## src/rtl/msrv32_target_adder_pipe_pkg.sv

```systemverilog
// Shared definitions for the msrv32 target adder pipeline: mode encodings and default width.
package msrv32_pkg;

    localparam int unsigned XLEN_DEF = 32;

    typedef enum logic [1:0] {
        MODE_ADD   = 2'b00,
        MODE_JALR  = 2'b01,
        MODE_PCREL = 2'b10,
        MODE_RSVD  = 2'b11
    } mode_e;

endpackage

```

## src/rtl/msrv32_target_adder_pipe_if.sv

```systemverilog
// Handshake/operand bundle of the target adder pipeline; master drives operands, slave is the adder.
interface msrv32_target_adder_pipe_if
    import msrv32_pkg::*;
#(
    parameter int unsigned XLEN = XLEN_DEF
);
    logic            flush_in;
    logic            in_valid_in;
    logic            in_ready_out;
    logic [XLEN-1:0] pc_in;
    logic [XLEN-1:0] rs_1_in;
    logic [XLEN-1:0] imm_in;
    logic            iadder_src_in;
    logic [1:0]      mode_in;
    logic            out_valid_out;
    logic            out_ready_in;
    logic [XLEN-1:0] iadder_out;
    logic            misalign_out;

    modport master (
        output flush_in, in_valid_in, pc_in, rs_1_in, imm_in, iadder_src_in, mode_in, out_ready_in,
        input  in_ready_out, out_valid_out, iadder_out, misalign_out
    );

    modport slave (
        input  flush_in, in_valid_in, pc_in, rs_1_in, imm_in, iadder_src_in, mode_in, out_ready_in,
        output in_ready_out, out_valid_out, iadder_out, misalign_out
    );
endinterface

```

## src/rtl/msrv32_target_adder_pipe_stage.sv

```systemverilog
// One valid/payload pipeline register with ready/valid handshake on both sides.
module msrv32_pipe_stage #(
    parameter int unsigned WIDTH = 32
) (
    input  logic             i_clk,
    input  logic             i_rst,
    input  logic             i_flush,
    input  logic             i_valid,
    output logic             o_ready,
    input  logic [WIDTH-1:0] i_data,
    output logic             o_valid,
    input  logic             i_ready,
    output logic [WIDTH-1:0] o_data
);
    logic             r_valid;
    logic [WIDTH-1:0] r_data;

    // Load when empty or when the successor drains us this same cycle.
    assign o_ready = !r_valid || i_ready;

    always_ff @(posedge i_clk or posedge i_rst) begin
        if (i_rst) begin
            r_valid <= 1'b0;
            r_data  <= '0;
        end else if (i_flush) begin
            r_valid <= 1'b0;
        end else if (o_ready) begin
            r_valid <= i_valid;
            if (i_valid) begin
                r_data <= i_data;
            end
        end
    end

    assign o_valid = r_valid;
    assign o_data  = r_data;
endmodule

```

## src/rtl/msrv32_target_adder_pipe.sv

```systemverilog
// Pipelined branch/jump target adder (1 or 2 stages); MSRV32_TADD_MISALIGN_EN enables the misalign flag.
module msrv32_target_adder_pipe
    import msrv32_pkg::*;
#(
    parameter int unsigned XLEN       = XLEN_DEF,
    parameter int unsigned PIPE_DEPTH = 2
) (
    input logic                       ms_riscv32_mp_clk_in,
    input logic                       ms_riscv32_mp_rst_in,
    msrv32_target_adder_pipe_if.slave tadd
);
    function automatic logic [XLEN-1:0] f_target(input logic [XLEN-1:0] base,
                                                 input logic [XLEN-1:0] imm,
                                                 input mode_e           mode);
        logic [XLEN-1:0] sum;
        sum = base + imm;
        if (mode == MODE_JALR) begin
            sum[0] = 1'b0;
        end
        return sum;
    endfunction

    mode_e           w_mode;
    logic [XLEN-1:0] w_base;
    logic            w_s0_ready;
    logic            w_out_valid;
    logic [XLEN-1:0] w_out_data;

    assign w_mode = mode_e'(tadd.mode_in);
    assign w_base = (w_mode == MODE_PCREL || !tadd.iadder_src_in) ? tadd.pc_in : tadd.rs_1_in;

    if (PIPE_DEPTH == 1) begin : g_depth1
        logic [XLEN-1:0] w_tgt;
        assign w_tgt = f_target(w_base, tadd.imm_in, w_mode);

        msrv32_pipe_stage #(.WIDTH(XLEN)) u_stage_out (
            .i_clk   (ms_riscv32_mp_clk_in),
            .i_rst   (ms_riscv32_mp_rst_in),
            .i_flush (tadd.flush_in),
            .i_valid (tadd.in_valid_in),
            .o_ready (w_s0_ready),
            .i_data  (w_tgt),
            .o_valid (w_out_valid),
            .i_ready (tadd.out_ready_in),
            .o_data  (w_out_data)
        );
    end else begin : g_depth2
        localparam int unsigned S1_W = 2 * XLEN + 2;

        logic [S1_W-1:0] w_s1_in;
        logic [S1_W-1:0] w_s1_data;
        logic            w_s1_valid;
        logic            w_s2_ready;
        logic [XLEN-1:0] w_s2_in;

        // Stage 1 holds {base, imm, mode}; the add happens between stages.
        assign w_s1_in = {w_base, tadd.imm_in, w_mode};
        assign w_s2_in = f_target(w_s1_data[S1_W-1 -: XLEN], w_s1_data[XLEN+1 -: XLEN],
                                  mode_e'(w_s1_data[1:0]));

        msrv32_pipe_stage #(.WIDTH(S1_W)) u_stage_op (
            .i_clk   (ms_riscv32_mp_clk_in),
            .i_rst   (ms_riscv32_mp_rst_in),
            .i_flush (tadd.flush_in),
            .i_valid (tadd.in_valid_in),
            .o_ready (w_s0_ready),
            .i_data  (w_s1_in),
            .o_valid (w_s1_valid),
            .i_ready (w_s2_ready),
            .o_data  (w_s1_data)
        );

        msrv32_pipe_stage #(.WIDTH(XLEN)) u_stage_out (
            .i_clk   (ms_riscv32_mp_clk_in),
            .i_rst   (ms_riscv32_mp_rst_in),
            .i_flush (tadd.flush_in),
            .i_valid (w_s1_valid),
            .o_ready (w_s2_ready),
            .i_data  (w_s2_in),
            .o_valid (w_out_valid),
            .i_ready (tadd.out_ready_in),
            .o_data  (w_out_data)
        );
    end

    assign tadd.in_ready_out  = !ms_riscv32_mp_rst_in && !tadd.flush_in && w_s0_ready;
    assign tadd.out_valid_out = w_out_valid;
    assign tadd.iadder_out    = w_out_data;

`ifdef MSRV32_TADD_MISALIGN_EN
    assign tadd.misalign_out = w_out_data[1] | w_out_data[0];
`else
    assign tadd.misalign_out = 1'b0;
`endif
endmodule

```

## src/flat_wrapper.sv

```systemverilog
// flat-port wrapper written by rule: the top's interface ports become plain ports
module msrv32_target_adder_pipe_flat import msrv32_pkg::*;
#(
    parameter int unsigned XLEN       = XLEN_DEF,
    parameter int unsigned PIPE_DEPTH = 2
)
  (ms_riscv32_mp_clk_in, ms_riscv32_mp_rst_in, tadd_flush_in, tadd_in_valid_in, tadd_pc_in, tadd_rs_1_in, tadd_imm_in, tadd_iadder_src_in, tadd_mode_in, tadd_out_ready_in, tadd_in_ready_out, tadd_out_valid_out, tadd_iadder_out, tadd_misalign_out);
  msrv32_target_adder_pipe_if #(.XLEN(XLEN)) tadd_i ();
  input logic ms_riscv32_mp_clk_in;
  input logic ms_riscv32_mp_rst_in;
  input wire logic [$bits(tadd_i.flush_in)-1:0] tadd_flush_in;
  input wire logic [$bits(tadd_i.in_valid_in)-1:0] tadd_in_valid_in;
  input wire logic [$bits(tadd_i.pc_in)-1:0] tadd_pc_in;
  input wire logic [$bits(tadd_i.rs_1_in)-1:0] tadd_rs_1_in;
  input wire logic [$bits(tadd_i.imm_in)-1:0] tadd_imm_in;
  input wire logic [$bits(tadd_i.iadder_src_in)-1:0] tadd_iadder_src_in;
  input wire logic [$bits(tadd_i.mode_in)-1:0] tadd_mode_in;
  input wire logic [$bits(tadd_i.out_ready_in)-1:0] tadd_out_ready_in;
  output wire logic [$bits(tadd_i.in_ready_out)-1:0] tadd_in_ready_out;
  output wire logic [$bits(tadd_i.out_valid_out)-1:0] tadd_out_valid_out;
  output wire logic [$bits(tadd_i.iadder_out)-1:0] tadd_iadder_out;
  output wire logic [$bits(tadd_i.misalign_out)-1:0] tadd_misalign_out;
  assign tadd_i.flush_in = tadd_flush_in;
  assign tadd_i.in_valid_in = tadd_in_valid_in;
  assign tadd_i.pc_in = tadd_pc_in;
  assign tadd_i.rs_1_in = tadd_rs_1_in;
  assign tadd_i.imm_in = tadd_imm_in;
  assign tadd_i.iadder_src_in = tadd_iadder_src_in;
  assign tadd_i.mode_in = tadd_mode_in;
  assign tadd_i.out_ready_in = tadd_out_ready_in;
  assign tadd_in_ready_out = tadd_i.in_ready_out;
  assign tadd_out_valid_out = tadd_i.out_valid_out;
  assign tadd_iadder_out = tadd_i.iadder_out;
  assign tadd_misalign_out = tadd_i.misalign_out;
  msrv32_target_adder_pipe #(.XLEN(XLEN), .PIPE_DEPTH(PIPE_DEPTH)) u_core (.ms_riscv32_mp_clk_in(ms_riscv32_mp_clk_in), .ms_riscv32_mp_rst_in(ms_riscv32_mp_rst_in), .tadd(tadd_i));
endmodule
```

## config.mk

```make
export PLATFORM = asap7
export DESIGN_NAME = msrv32_target_adder_pipe_flat
export DESIGN_NICKNAME = d
export VERILOG_FILES = /design/src/rtl/msrv32_target_adder_pipe_pkg.sv /design/src/rtl/msrv32_target_adder_pipe_if.sv /design/src/rtl/msrv32_target_adder_pipe_stage.sv /design/src/rtl/msrv32_target_adder_pipe.sv /design/src/flat_wrapper.sv
export SDC_FILE = /design/constraint.sdc
export NUM_CORES = 1
export LEC_CHECK = 0
export BUFFER_PORTS_ARGS = -buffer_cell BUFx2_ASAP7_75t_R
export CAP_MARGIN = 20
export CORE_ASPECT_RATIO = 0.7
export CORE_MARGIN = 1
export CORE_UTILIZATION = 59
export CORNER = WC
export CTS_BUF_LIST = BUFx4_ASAP7_75t_R BUFx8_ASAP7_75t_R
export CTS_CLUSTER_DIAMETER = 15
export DETAILED_ROUTE_END_ITERATION = 10
export PLACE_DENSITY = 0.94
export SLEW_MARGIN = 10
export SYNTH_ARGS = -nofsm -noshare
export SYNTH_HDL_FRONTEND = slang
export SYNTH_HIERARCHICAL = 1
export SYNTH_MINIMUM_KEEP_SIZE = 0
export SYNTH_SLANG_ARGS = --single-unit
```

## constraint.sdc

```tcl
# times in ps, capacitances in fF
create_clock -name ms_riscv32_mp_clk_in -period 745 [get_ports ms_riscv32_mp_clk_in]
set_input_delay 149 -clock ms_riscv32_mp_clk_in [delete_from_list [all_inputs] [get_ports ms_riscv32_mp_clk_in]]
set_output_delay 149 -clock ms_riscv32_mp_clk_in [all_outputs]
set_load 2 [all_outputs]
```

# Yosys cells after proc, flatten, opt, wreduce, memory -nomap -nowiden

Index checks and enable logic that the tools add are counted.

Add/sub/neg operators: 1
$mul: 0
Divide/modulo/power cells: 0
$lt $le $gt $ge: 0
Eq/ne operators: 2
Shifts and indexed selects: 0
Mux-type cells: 6
Bitwise logic cells: 1
Reductions and logical operators: 14

Operators by type and width:

| cell                 | count |
|---|---|
| $add A32 B32 Y32     | 1 |
| $mux W32             | 1 |
| $reduce_and A3 Y1    | 2 |
| $logic_not A1 Y1     | 5 |
| $mux W1              | 5 |
| $reduce_bool A2 Y1   | 2 |
| $logic_or A1 B1 Y1   | 3 |
| $eq A2 B1 Y1 const B | 1 |
| $eq A2 B2 Y1 const B | 1 |
| $logic_and A1 B1 Y1  | 2 |
| $not A1 Y1           | 1 |

Register bits after elaboration: 100
Latch bits: 0
Memory bits (writable): 0
Memory bits (read-only): 0
Input port bits: 104
Logic and storage cells: 28
Memories: 0

# Logic depth before layout (Yosys ltp)

Gate-level depths: netlist of the first run.

Depth after elaboration: 5
Depth in mapped cells: 12
Mapped depth without buffers: 12

# Cells and area by module

The synthesis of the first run kept the hierarchy.

Modules (own cells, without submodules):

| module                                           | times used | cells an instance | area an instance (um^2) |
|---|---|---|---|
| msrv32_pipe_stage at u_core.g_depth2.u_stage_op  | 1          | 302               | 45.490 |
| msrv32_target_adder_pipe                         | 1          | 357               | 39.395 |
| msrv32_pipe_stage at u_core.g_depth2.u_stage_out | 1          | 150               | 22.176 |

# Worst setup path before layout of the first run

Ideal clock, no wire load.

Path type: register -> register
From: reg u_core.g_depth2.u_stage_op.r_data[2] (netlist: u_core/g_depth2.u_stage_op/o_data[2])
To: reg u_core.g_depth2.u_stage_out.r_data[20] (netlist: u_core/g_depth2.u_stage_out/o_data[20])
Arrival: 570.5 ps
Required time: 733.1 ps
Path slack: 162.6 ps
Cell stages (with the launch flop): 13
Period minus slack after synthesis: 582.4 ps
Cells stage by stage: DFFASRHQNx1 > INVx1 > AND2x2 > FAx1 > INVx1 > MAJx2 > OA21x2 > OA211x2 > AOI21x1 > OA31x2 > XNOR2x2 > OR4x1 > OA21x2

Word-level cells in the longest chain between the ends: 1

Ends and longest elaborated chain:

| what                            | RTL line                             | RTL |
|---|---|---|
| start, declared                 | msrv32_target_adder_pipe_stage.sv:16 | `logic [WIDTH-1:0] r_data;` |
| start signal, assigned          | msrv32_target_adder_pipe_stage.sv:30 | `r_data <= i_data;` |
| $add A32 B32 Y32                | msrv32_target_adder_pipe.sv:16       | `sum = base + imm;` |
| net u_core.g_depth2.w_s2_in[20] | msrv32_target_adder_pipe.sv:54       | `logic [XLEN-1:0] w_s2_in;` |
| end signal, assigned            | msrv32_target_adder_pipe_stage.sv:30 |  |
| end, declared                   | msrv32_target_adder_pipe_stage.sv:16 |  |

The timed path passes the listed nets, and every way through them passes these cells.
A chain may end at the register's enable or synchronous reset.

# Final worst setup path of the first run

From: reg u_core.g_depth2.u_stage_op.r_data[34] (netlist: u_core/g_depth2.u_stage_op/o_data[34])
To: reg u_core.g_depth2.u_stage_out.r_data[20] (netlist: u_core/g_depth2.u_stage_out/o_data[20])

Same word-level chain as after synthesis.

==> out/qor.txt, run 1 <==
clock sinks -> 100
Worst Path Max Fanout -> 5
Critical Path Start -> u_core/g_depth2.u_stage_op/o_data[34]$_DFFE_PP0P_
initial core utilization -> 60.3%
Die Wd -> 18.1 µm
layout net count -> 1119
CTS tree -> built
combinational power share -> 54.5%
worst hold start -> tadd_in_valid_in
Setup crit end kind -> flip-flop
Final Cell Area -> 122 µm²
worst hold path type -> in2reg
Crit Path Class -> reg2reg
Int Pwr -> 327 µW
GRT Residual Overflow -> 0
core area -> 178 µm²
hold slack -> 82.4 ps
post-synthesis xor/xnor area fraction -> 8.84%
clock power share -> 13.9%
Worst EP arrival -> 720 ps
PortBufs -> 137
placed inst area -> 120 µm²
largest net degree at the start of global routing -> 68
Sw Ratio -> 36.8%
final setup fails -> 0
Routed Antenna Nets -> 0
Clock Latency Late Sink -> 103 ps
synthesized-area fraction occupied by ao, oa, aoi and oai cells -> 21.5%
Hold Vio Cnt, Final -> 0
number of global-route vias before repair -> 7311
fraction of layout cells with a size suffix above 1 -> 45.3%
status -> finished clean
DPL Wire Length -> 1810 µm
largest cells by area after synthesis -> DFFASRHQNx1 35%, OA21x2 9.8%, OR4x1 9.4%, XOR2x2 7.2%, AND2x2 6.7%
Post-Synthesis Cells -> 809
Leakage Power -> 1140 nW
placer congestion estimate -> 0.598
post-CTS setup buffers -> 0
Yosys warnings -> 35
register area share after synthesis -> 35.4%
fill cell total of the finished layout -> 868
Yosys top cell by area -> DFFASRHQNx1
Relative slew margins -> 19.4%
via count -> 8282
Clock Tree Root -> BUFx4
Pre-antenna DRT Iters -> 4
clock skew -> 10.0 ps
RSZ-0062 raised after global routing -> false
Yosys reg bits -> 100
n_diodes -> 0
TritonCTS Buffers -> 9
Routed WL -> 2310 µm
sequential power share -> 31.6%
largest family of logic cells by synthesized area -> compound AO/OA/AOI/OAI gates
slew of the pin with the lowest slew margin -> 258 ps
most frequent cells in the layout -> 140 x BUFx2, 113 x INVx1, 103 x OA21x2
hold_buf cts -> 0
DRC viols -> 0
Yosys cell types -> 40
drt wl/cell -> 2.10 µm
most common cell after layout, fill and taps aside -> BUFx2
post_cts resized -> 0
syn_area_per_cell -> 0.132 µm²
Startpoint Class -> flip-flop
setup TNS -> 0 ps
GRT Util Overall -> 11.7%
Critical Path Max Stage Delay -> 90 ps
via density per instance -> 7.52
total chip power -> 520 µW
DIE AREA -> 240 µm²
CTS max path bufs -> 2
synthesized-area fraction occupied by adder cells -> 3.75%
Synth Flop Type -> DFFASRHQNx1
DR iter-0 viols -> 259
minimum clock period -> 625 ps
ys async rst share -> 100%
htree depth -> 3
Crit path required time -> 840 ps
Switch Pwr -> 192 µW
Max VDD drop -> 3.07 mV
Fmax -> 1600 MHz
MaxCap Viol Count -> 0
final cycle utilization of the critical path -> 83.9%
first-pass GRT wire length -> 3660 µm
row cnt -> 41
I/O pins -> 139
Slew Limit Fails -> 0
Critical Path Slowest Stage Cell -> DFFASRHQNx1
Area Growth Syn to Fin -> 13.9%
R2R Path Start -> u_core/g_depth2.u_stage_op/o_data[34]$_DFFE_PP0P_
Mapped Area -> 107 µm²
CP Cell Sequence -> INVx1 > AND2x2 > FAx1 > INVx1 > MAJx2 > OA21x2 > OA211x2 > AOI21x1 > OA31x2 > XNOR2x2 > OR4x1 > OA21x2
area share of and/or/nand/nor cells after synthesis -> 21.0%
Synth top area share -> 35.4%
Power Dens Cells -> 4260 nW/µm²
clk slew on worst S/H paths -> 51 ps
Die Y -> 13.3 µm
[area by class of cell]
type | instances | area [µm²] | area share (%)
clock buffers | 10 | 1.02 | 0.837
multi-input cells | 540 | 59.0 | 48.4
flip-flops and latches | 100 | 37.9 | 31.1
tie cells | 101 | 4.42 | 3.62
inverters | 117 | 5.19 | 4.25
clock inverters | 6 | 1.34 | 1.10
repair buffers | 145 | 10.7 | 8.77
well taps | 82 | 2.39 | 1.96
[power by group through the flow]
stage / Clock, mW / Sequential [mW] / Combinational (mW)
4_1_cts: 0.0721 / 0.165 / 0.283
2_1_floorplan: 0 / 0.168 / 0.233
3_5_place_dp: 0 / 0.168 / 0.282
6_report: 0.0721 / 0.164 / 0.284
5_1_grt: 0.0757 / 0.166 / 0.297
3_3_place_gp: 0 / 0.168 / 0.278
[cells in the mapped netlist (4+ instances only)]
master / instances
OA21x2: 103
AND4x1: 8
AO221x1: 12
XOR2x2: 48
AND3x1: 22
XNOR2x2: 11
NAND2x1: 8
INVx1: 116
MAJx2: 29
OR4x1: 99
OA211x2: 10
BUFx2: 36
BUFx12f: 5
BUFx3: 4
OR2x2: 4
NOR2x1: 7
AND2x2: 82
DFFASRHQNx1: 100
AO21x1: 66
BUFx6f: 4
AOI211x1: 4
[final timing paths]
| kind | endpoint | slack (ps) | depth (start not counted) |
|---|---|---|---|
| hold reg to reg | u_core/g_depth2.u_stage_out/o_data[2]$_DFFE_PP0P_ | 105 | 2 |
| setup reg to reg | u_core/g_depth2.u_stage_out/o_data[20]$_DFFE_PP0P_ | 120 | 12 |
| min in group asynchronous | u_core/g_depth2.u_stage_out/o_data[29]$_DFFE_PP0P_ | 111 | 2 |
| setup / recovery | u_core/g_depth2.u_stage_out/o_data[20]$_DFFE_PP0P_ | 120 | 12 |
| max in group asynchronous | u_core/g_depth2.u_stage_op/o_data[9]$_DFFE_PP0P_ | 453 | 3 |
| hold / removal | u_core/g_depth2.u_stage_op/o_valid$_DFFE_PP0P_ | 82 | 2 |
[registers in the layout, summed over array words and instances, names as in the netlist]
signal                               count
u_core/g_depth2.u_stage_op/o_valid       1
u_core/g_depth2.u_stage_out/o_valid      1
u_core/g_depth2.u_stage_op/o_data       66
u_core/g_depth2.u_stage_out/o_data      32
[through the flow]
step	std cells	setup slack [ps]	util (%)
4_1_cts	1101	125	68.7
5_1_grt	1101	99.4	68.7
6_report	1101	120	68.7
2_1_floorplan	907	163	-
3_5_place_dp	1085	137	67.4
3_3_place_gp	1085	145	67.4
[routing by layer]
metal	track usage, %	part of all wire (%)	vias up	wire [µm]
M6	0	0	0	0
M5	2.32	2.0	0	47
M1	-	-	3109	-
M4	5.86	21	48	479
M3	19.2	42	793	971
M2	31.2	35	4332	813
M7	0	0	-	0
[worst max-delay path: cells and delay by family, from the launching register on]
kind | cells | cell delay [ps]
flops | 1 | 90
simple gates | 2 | 95
buf+inv | 2 | 55
xor+xnor | 1 | 53
compound gates | 5 | 230
fa+ha+maj | 2 | 93
[logic make-up after synthesis]
group           count (synthesis)
fa+ha+maj                      30
simple gates                  236
xor+xnor                       59
flops                         100
other cells                     3
compound gates                215
buf+inv                       166
Note: power is estimated with default switching activity, not from simulation.
==> run 2, diff against run 1 <==
==> constraint.sdc (replaced) <==
# times in ps, capacitances in fF
create_clock -name ms_riscv32_mp_clk_in -period 620 [get_ports ms_riscv32_mp_clk_in]
set_input_delay 124 -clock ms_riscv32_mp_clk_in [delete_from_list [all_inputs] [get_ports ms_riscv32_mp_clk_in]]
set_output_delay 124 -clock ms_riscv32_mp_clk_in [all_outputs]
set_load 2 [all_outputs]
==> run 2 against run 1 <==
  * Clock skew is 0.30 ps higher
  * Sequential share of layout area is 0.18 points lower
  * Utilization up 0.39 points
  * Die area stayed put
  * Fmax grew 2.7%
  * Critical path depth fell by 2
  * Clock-buffer cell count unchanged
  * Total power up 21%
  * Design area is 0.57% higher
  * Sequential cell count unchanged
  * Clock power increased by 21%
==> out/qor.txt, run 2 (same netlist as run 1, synthesis figures left out) <==
Die Wd -> 18.1 µm (unchanged)
DIE AREA -> 240 µm² (unchanged)
Startpoint Class -> flip-flop
Fmax -> 1640 MHz (+2.7%)
most common cell after layout, fill and taps aside -> BUFx2
status -> finished clean
M3 Use GR -> 19.8% (+0.64 points)
slew of the pin with the lowest slew margin -> 258 ps (-0.273 ps)
most frequent cells in the layout -> 148 x BUFx2, 113 x INVx1, 103 x OA21x2
clock sinks -> 100 (unchanged)
Pre-antenna DRT Iters -> 4 (unchanged)
Clock Tree Root -> BUFx4
drt wl/cell -> 2.12 µm (+0.91%)
Critical Path Start -> u_core/g_depth2.u_stage_op/o_data[35]$_DFFE_PP0P_
placed inst area -> 120 µm² (+0.46%)
Power Dens Cells -> 5120 nW/µm² (+20%)
I/O pins -> 139 (unchanged)
hold slack -> 58.8 ps (-23.6 ps)
CTS tree -> built
layout net count -> 1128 (+0.80%)
n_diodes -> 0 (unchanged)
post_cts resized -> 0 (unchanged)
clk slew on worst S/H paths -> 52 ps (about the same)
Die Y -> 13.3 µm (unchanged)
pre-CTS setup slack -> 19.2 ps (-118 ps)
Max VDD drop -> 3.49 mV (+14%)
M2 usage -> 32.0% (+0.73 points)
via count -> 8398 (+1.4%)
Area Growth Syn to Fin -> 14.6%
Relative slew margins -> 19.5% (+0.085 points)
Clock Latency Late Sink -> 103 ps (about the same)
Leakage Power -> 1150 nW (+0.88%)
R2R Setup Slk -> 11 ps (-109 ps)
final core occ -> 69.1% (+0.39 points)
Routed Antenna Nets -> 0 (unchanged)
Worst EP arrival -> 682 ps (-38 ps)
Crit path required time -> 693 ps (-147 ps)
DRC viols -> 0 (unchanged)
CTS max path bufs -> 2 (unchanged)
worst hold path type -> in2reg
placer congestion estimate -> 0.572 (-4.3%)
via density per instance -> 7.57 (+0.58%)
R2R Path Start -> u_core/g_depth2.u_stage_op/o_data[35]$_DFFE_PP0P_
htree depth -> 3 (unchanged)
minimum clock period -> 609 ps (-16.3 ps)
core area -> 178 µm² (unchanged)
clock skew -> 10.4 ps (+0.302 ps)
DPL Wire Length -> 1850 µm (+2.5%)
TritonCTS Buffers -> 9 (unchanged)
Routed WL -> 2350 µm (+1.7%)
Most Crowded Layer GR -> M2
Hold Vio Cnt, Final -> 0 (unchanged)
Crit Path Class -> reg2reg
number of global-route vias before repair -> 7326 (+0.21%)
Worst Path Max Fanout -> 4 (-1)
PortBufs -> 137 (unchanged)
DR iter-0 viols -> 296 (+14%)
Reg2Reg Capture Point -> u_core/g_depth2.u_stage_out/o_data[25]$_DFFE_PP0P_
row cnt -> 41 (unchanged)
fraction of layout cells with a size suffix above 1 -> 45.8% (+0.48 points)
first-pass GRT wire length -> 3700 µm (+1.1%)
initial core utilization -> 60.3% (unchanged)
setup ws final -> 11.2 ps (-109 ps)
critical path capture point -> u_core/g_depth2.u_stage_out/o_data[25]$_DFFE_PP0P_
largest net degree at the start of global routing -> 54 (-21%)
number of flip-flops in the largest register -> 66 (unchanged)
final cycle utilization of the critical path -> 98.2% (+14 points)
MaxCap Viol Count -> 0 (unchanged)
r2r worst-path depth -> 10 (-2)
GRT Residual Overflow -> 0 (unchanged)
Setup crit end kind -> flip-flop
Final Cell Area -> 123 µm² (+0.57%)
GRT Util Overall -> 11.8% (+0.12 points)
fill cell total of the finished layout -> 884 (+1.8%)
Slew Limit Fails -> 0 (unchanged)
total chip power -> 628 µW (+21%)
GR M4 Demand/Resource -> 5.01% (-0.85 points)
final setup fails -> 0 (unchanged)
[run 2: cell types whose count changed in the layout (fill, tap and decap cells not counted), sizes merged]
cell / delta
BUF: +9
[run 2: critical path, cell delays in order, from the launching register on]
cell         delay, ps
DFFASRHQNx1         91
INVx1               35
AO222x2             71
OA211x2             64
AO21x1              47
AO221x1             61
AO21x1              51
AO221x1             52
XOR2x2              51
OR4x1               22
OA21x2              31
[run 2: timing repair]
item	CTS	global route
hold buffers	0	0
setup buffers	0	2
setup endpoints to repair	0	2
[run 2: worst min-delay path by stage]
stage | from | to | depth (start not counted) | slack [ps]
after global routing | tadd_in_valid_in | u_core/g_depth2.u_stage_op/o_valid$_DFFE_PP0P_ | 2 | 53
after CTS | tadd_in_valid_in | u_core/g_depth2.u_stage_op/o_valid$_DFFE_PP0P_ | 2 | 55
after detailed placement | u_core/g_depth2.u_stage_out/o_data[2]$_DFFE_PP0P_ | u_core/g_depth2.u_stage_out/o_data[2]$_DFFE_PP0P_ | 2 | 106
final | tadd_in_valid_in | u_core/g_depth2.u_stage_op/o_valid$_DFFE_PP0P_ | 2 | 59
after global placement | u_core/g_depth2.u_stage_out/o_data[1]$_DFFE_PP0P_ | u_core/g_depth2.u_stage_out/o_data[1]$_DFFE_PP0P_ | 2 | 106
after floorplan | u_core/g_depth2.u_stage_op/o_data[59]$_DFFE_PP0P_ | u_core/g_depth2.u_stage_op/o_data[59]$_DFFE_PP0P_ | 2 | 103
[run 2: power breakdown]
| part | internal (mW) | switching, mW |
|---|---|---|
| clock network | 0.0296 | 0.0577 |
| registers | 0.187 | 0.0100 |
| logic | 0.178 | 0.164 |
| total | 0.395 | 0.231 |
[run 2: area by class of cell]
type / count / area (µm²) / area share [%]
clock buffers: 10 / 1.02 / 0.832
clock inverters: 6 / 1.34 / 1.09
inverters: 117 / 5.19 / 4.23
multi-input cells: 540 / 59.0 / 48.1
flip-flops and latches: 100 / 37.9 / 30.9
well taps: 82 / 2.39 / 1.95
tie cells: 101 / 4.42 / 3.60
repair buffers: 154 / 11.4 / 9.29
[run 2: metal layers]
metal | routed length (µm) | vias up
M1 | - | 3127
M2 | 819 | 4437
M3 | 1010 | 780
M4 | 477 | 54
M5 | 45 | 0
M6 | 0 | 0
M7 | 0 | -
[run 2: metrics by stage]
stage / TNS [ps] / cells
2_1_floorplan: 0 / 907
3_3_place_gp: 0 / 1092
3_5_place_dp: 0 / 1092
4_1_cts: 0 / 1108
5_1_grt: -5.79 / 1110
6_report: 0 / 1110
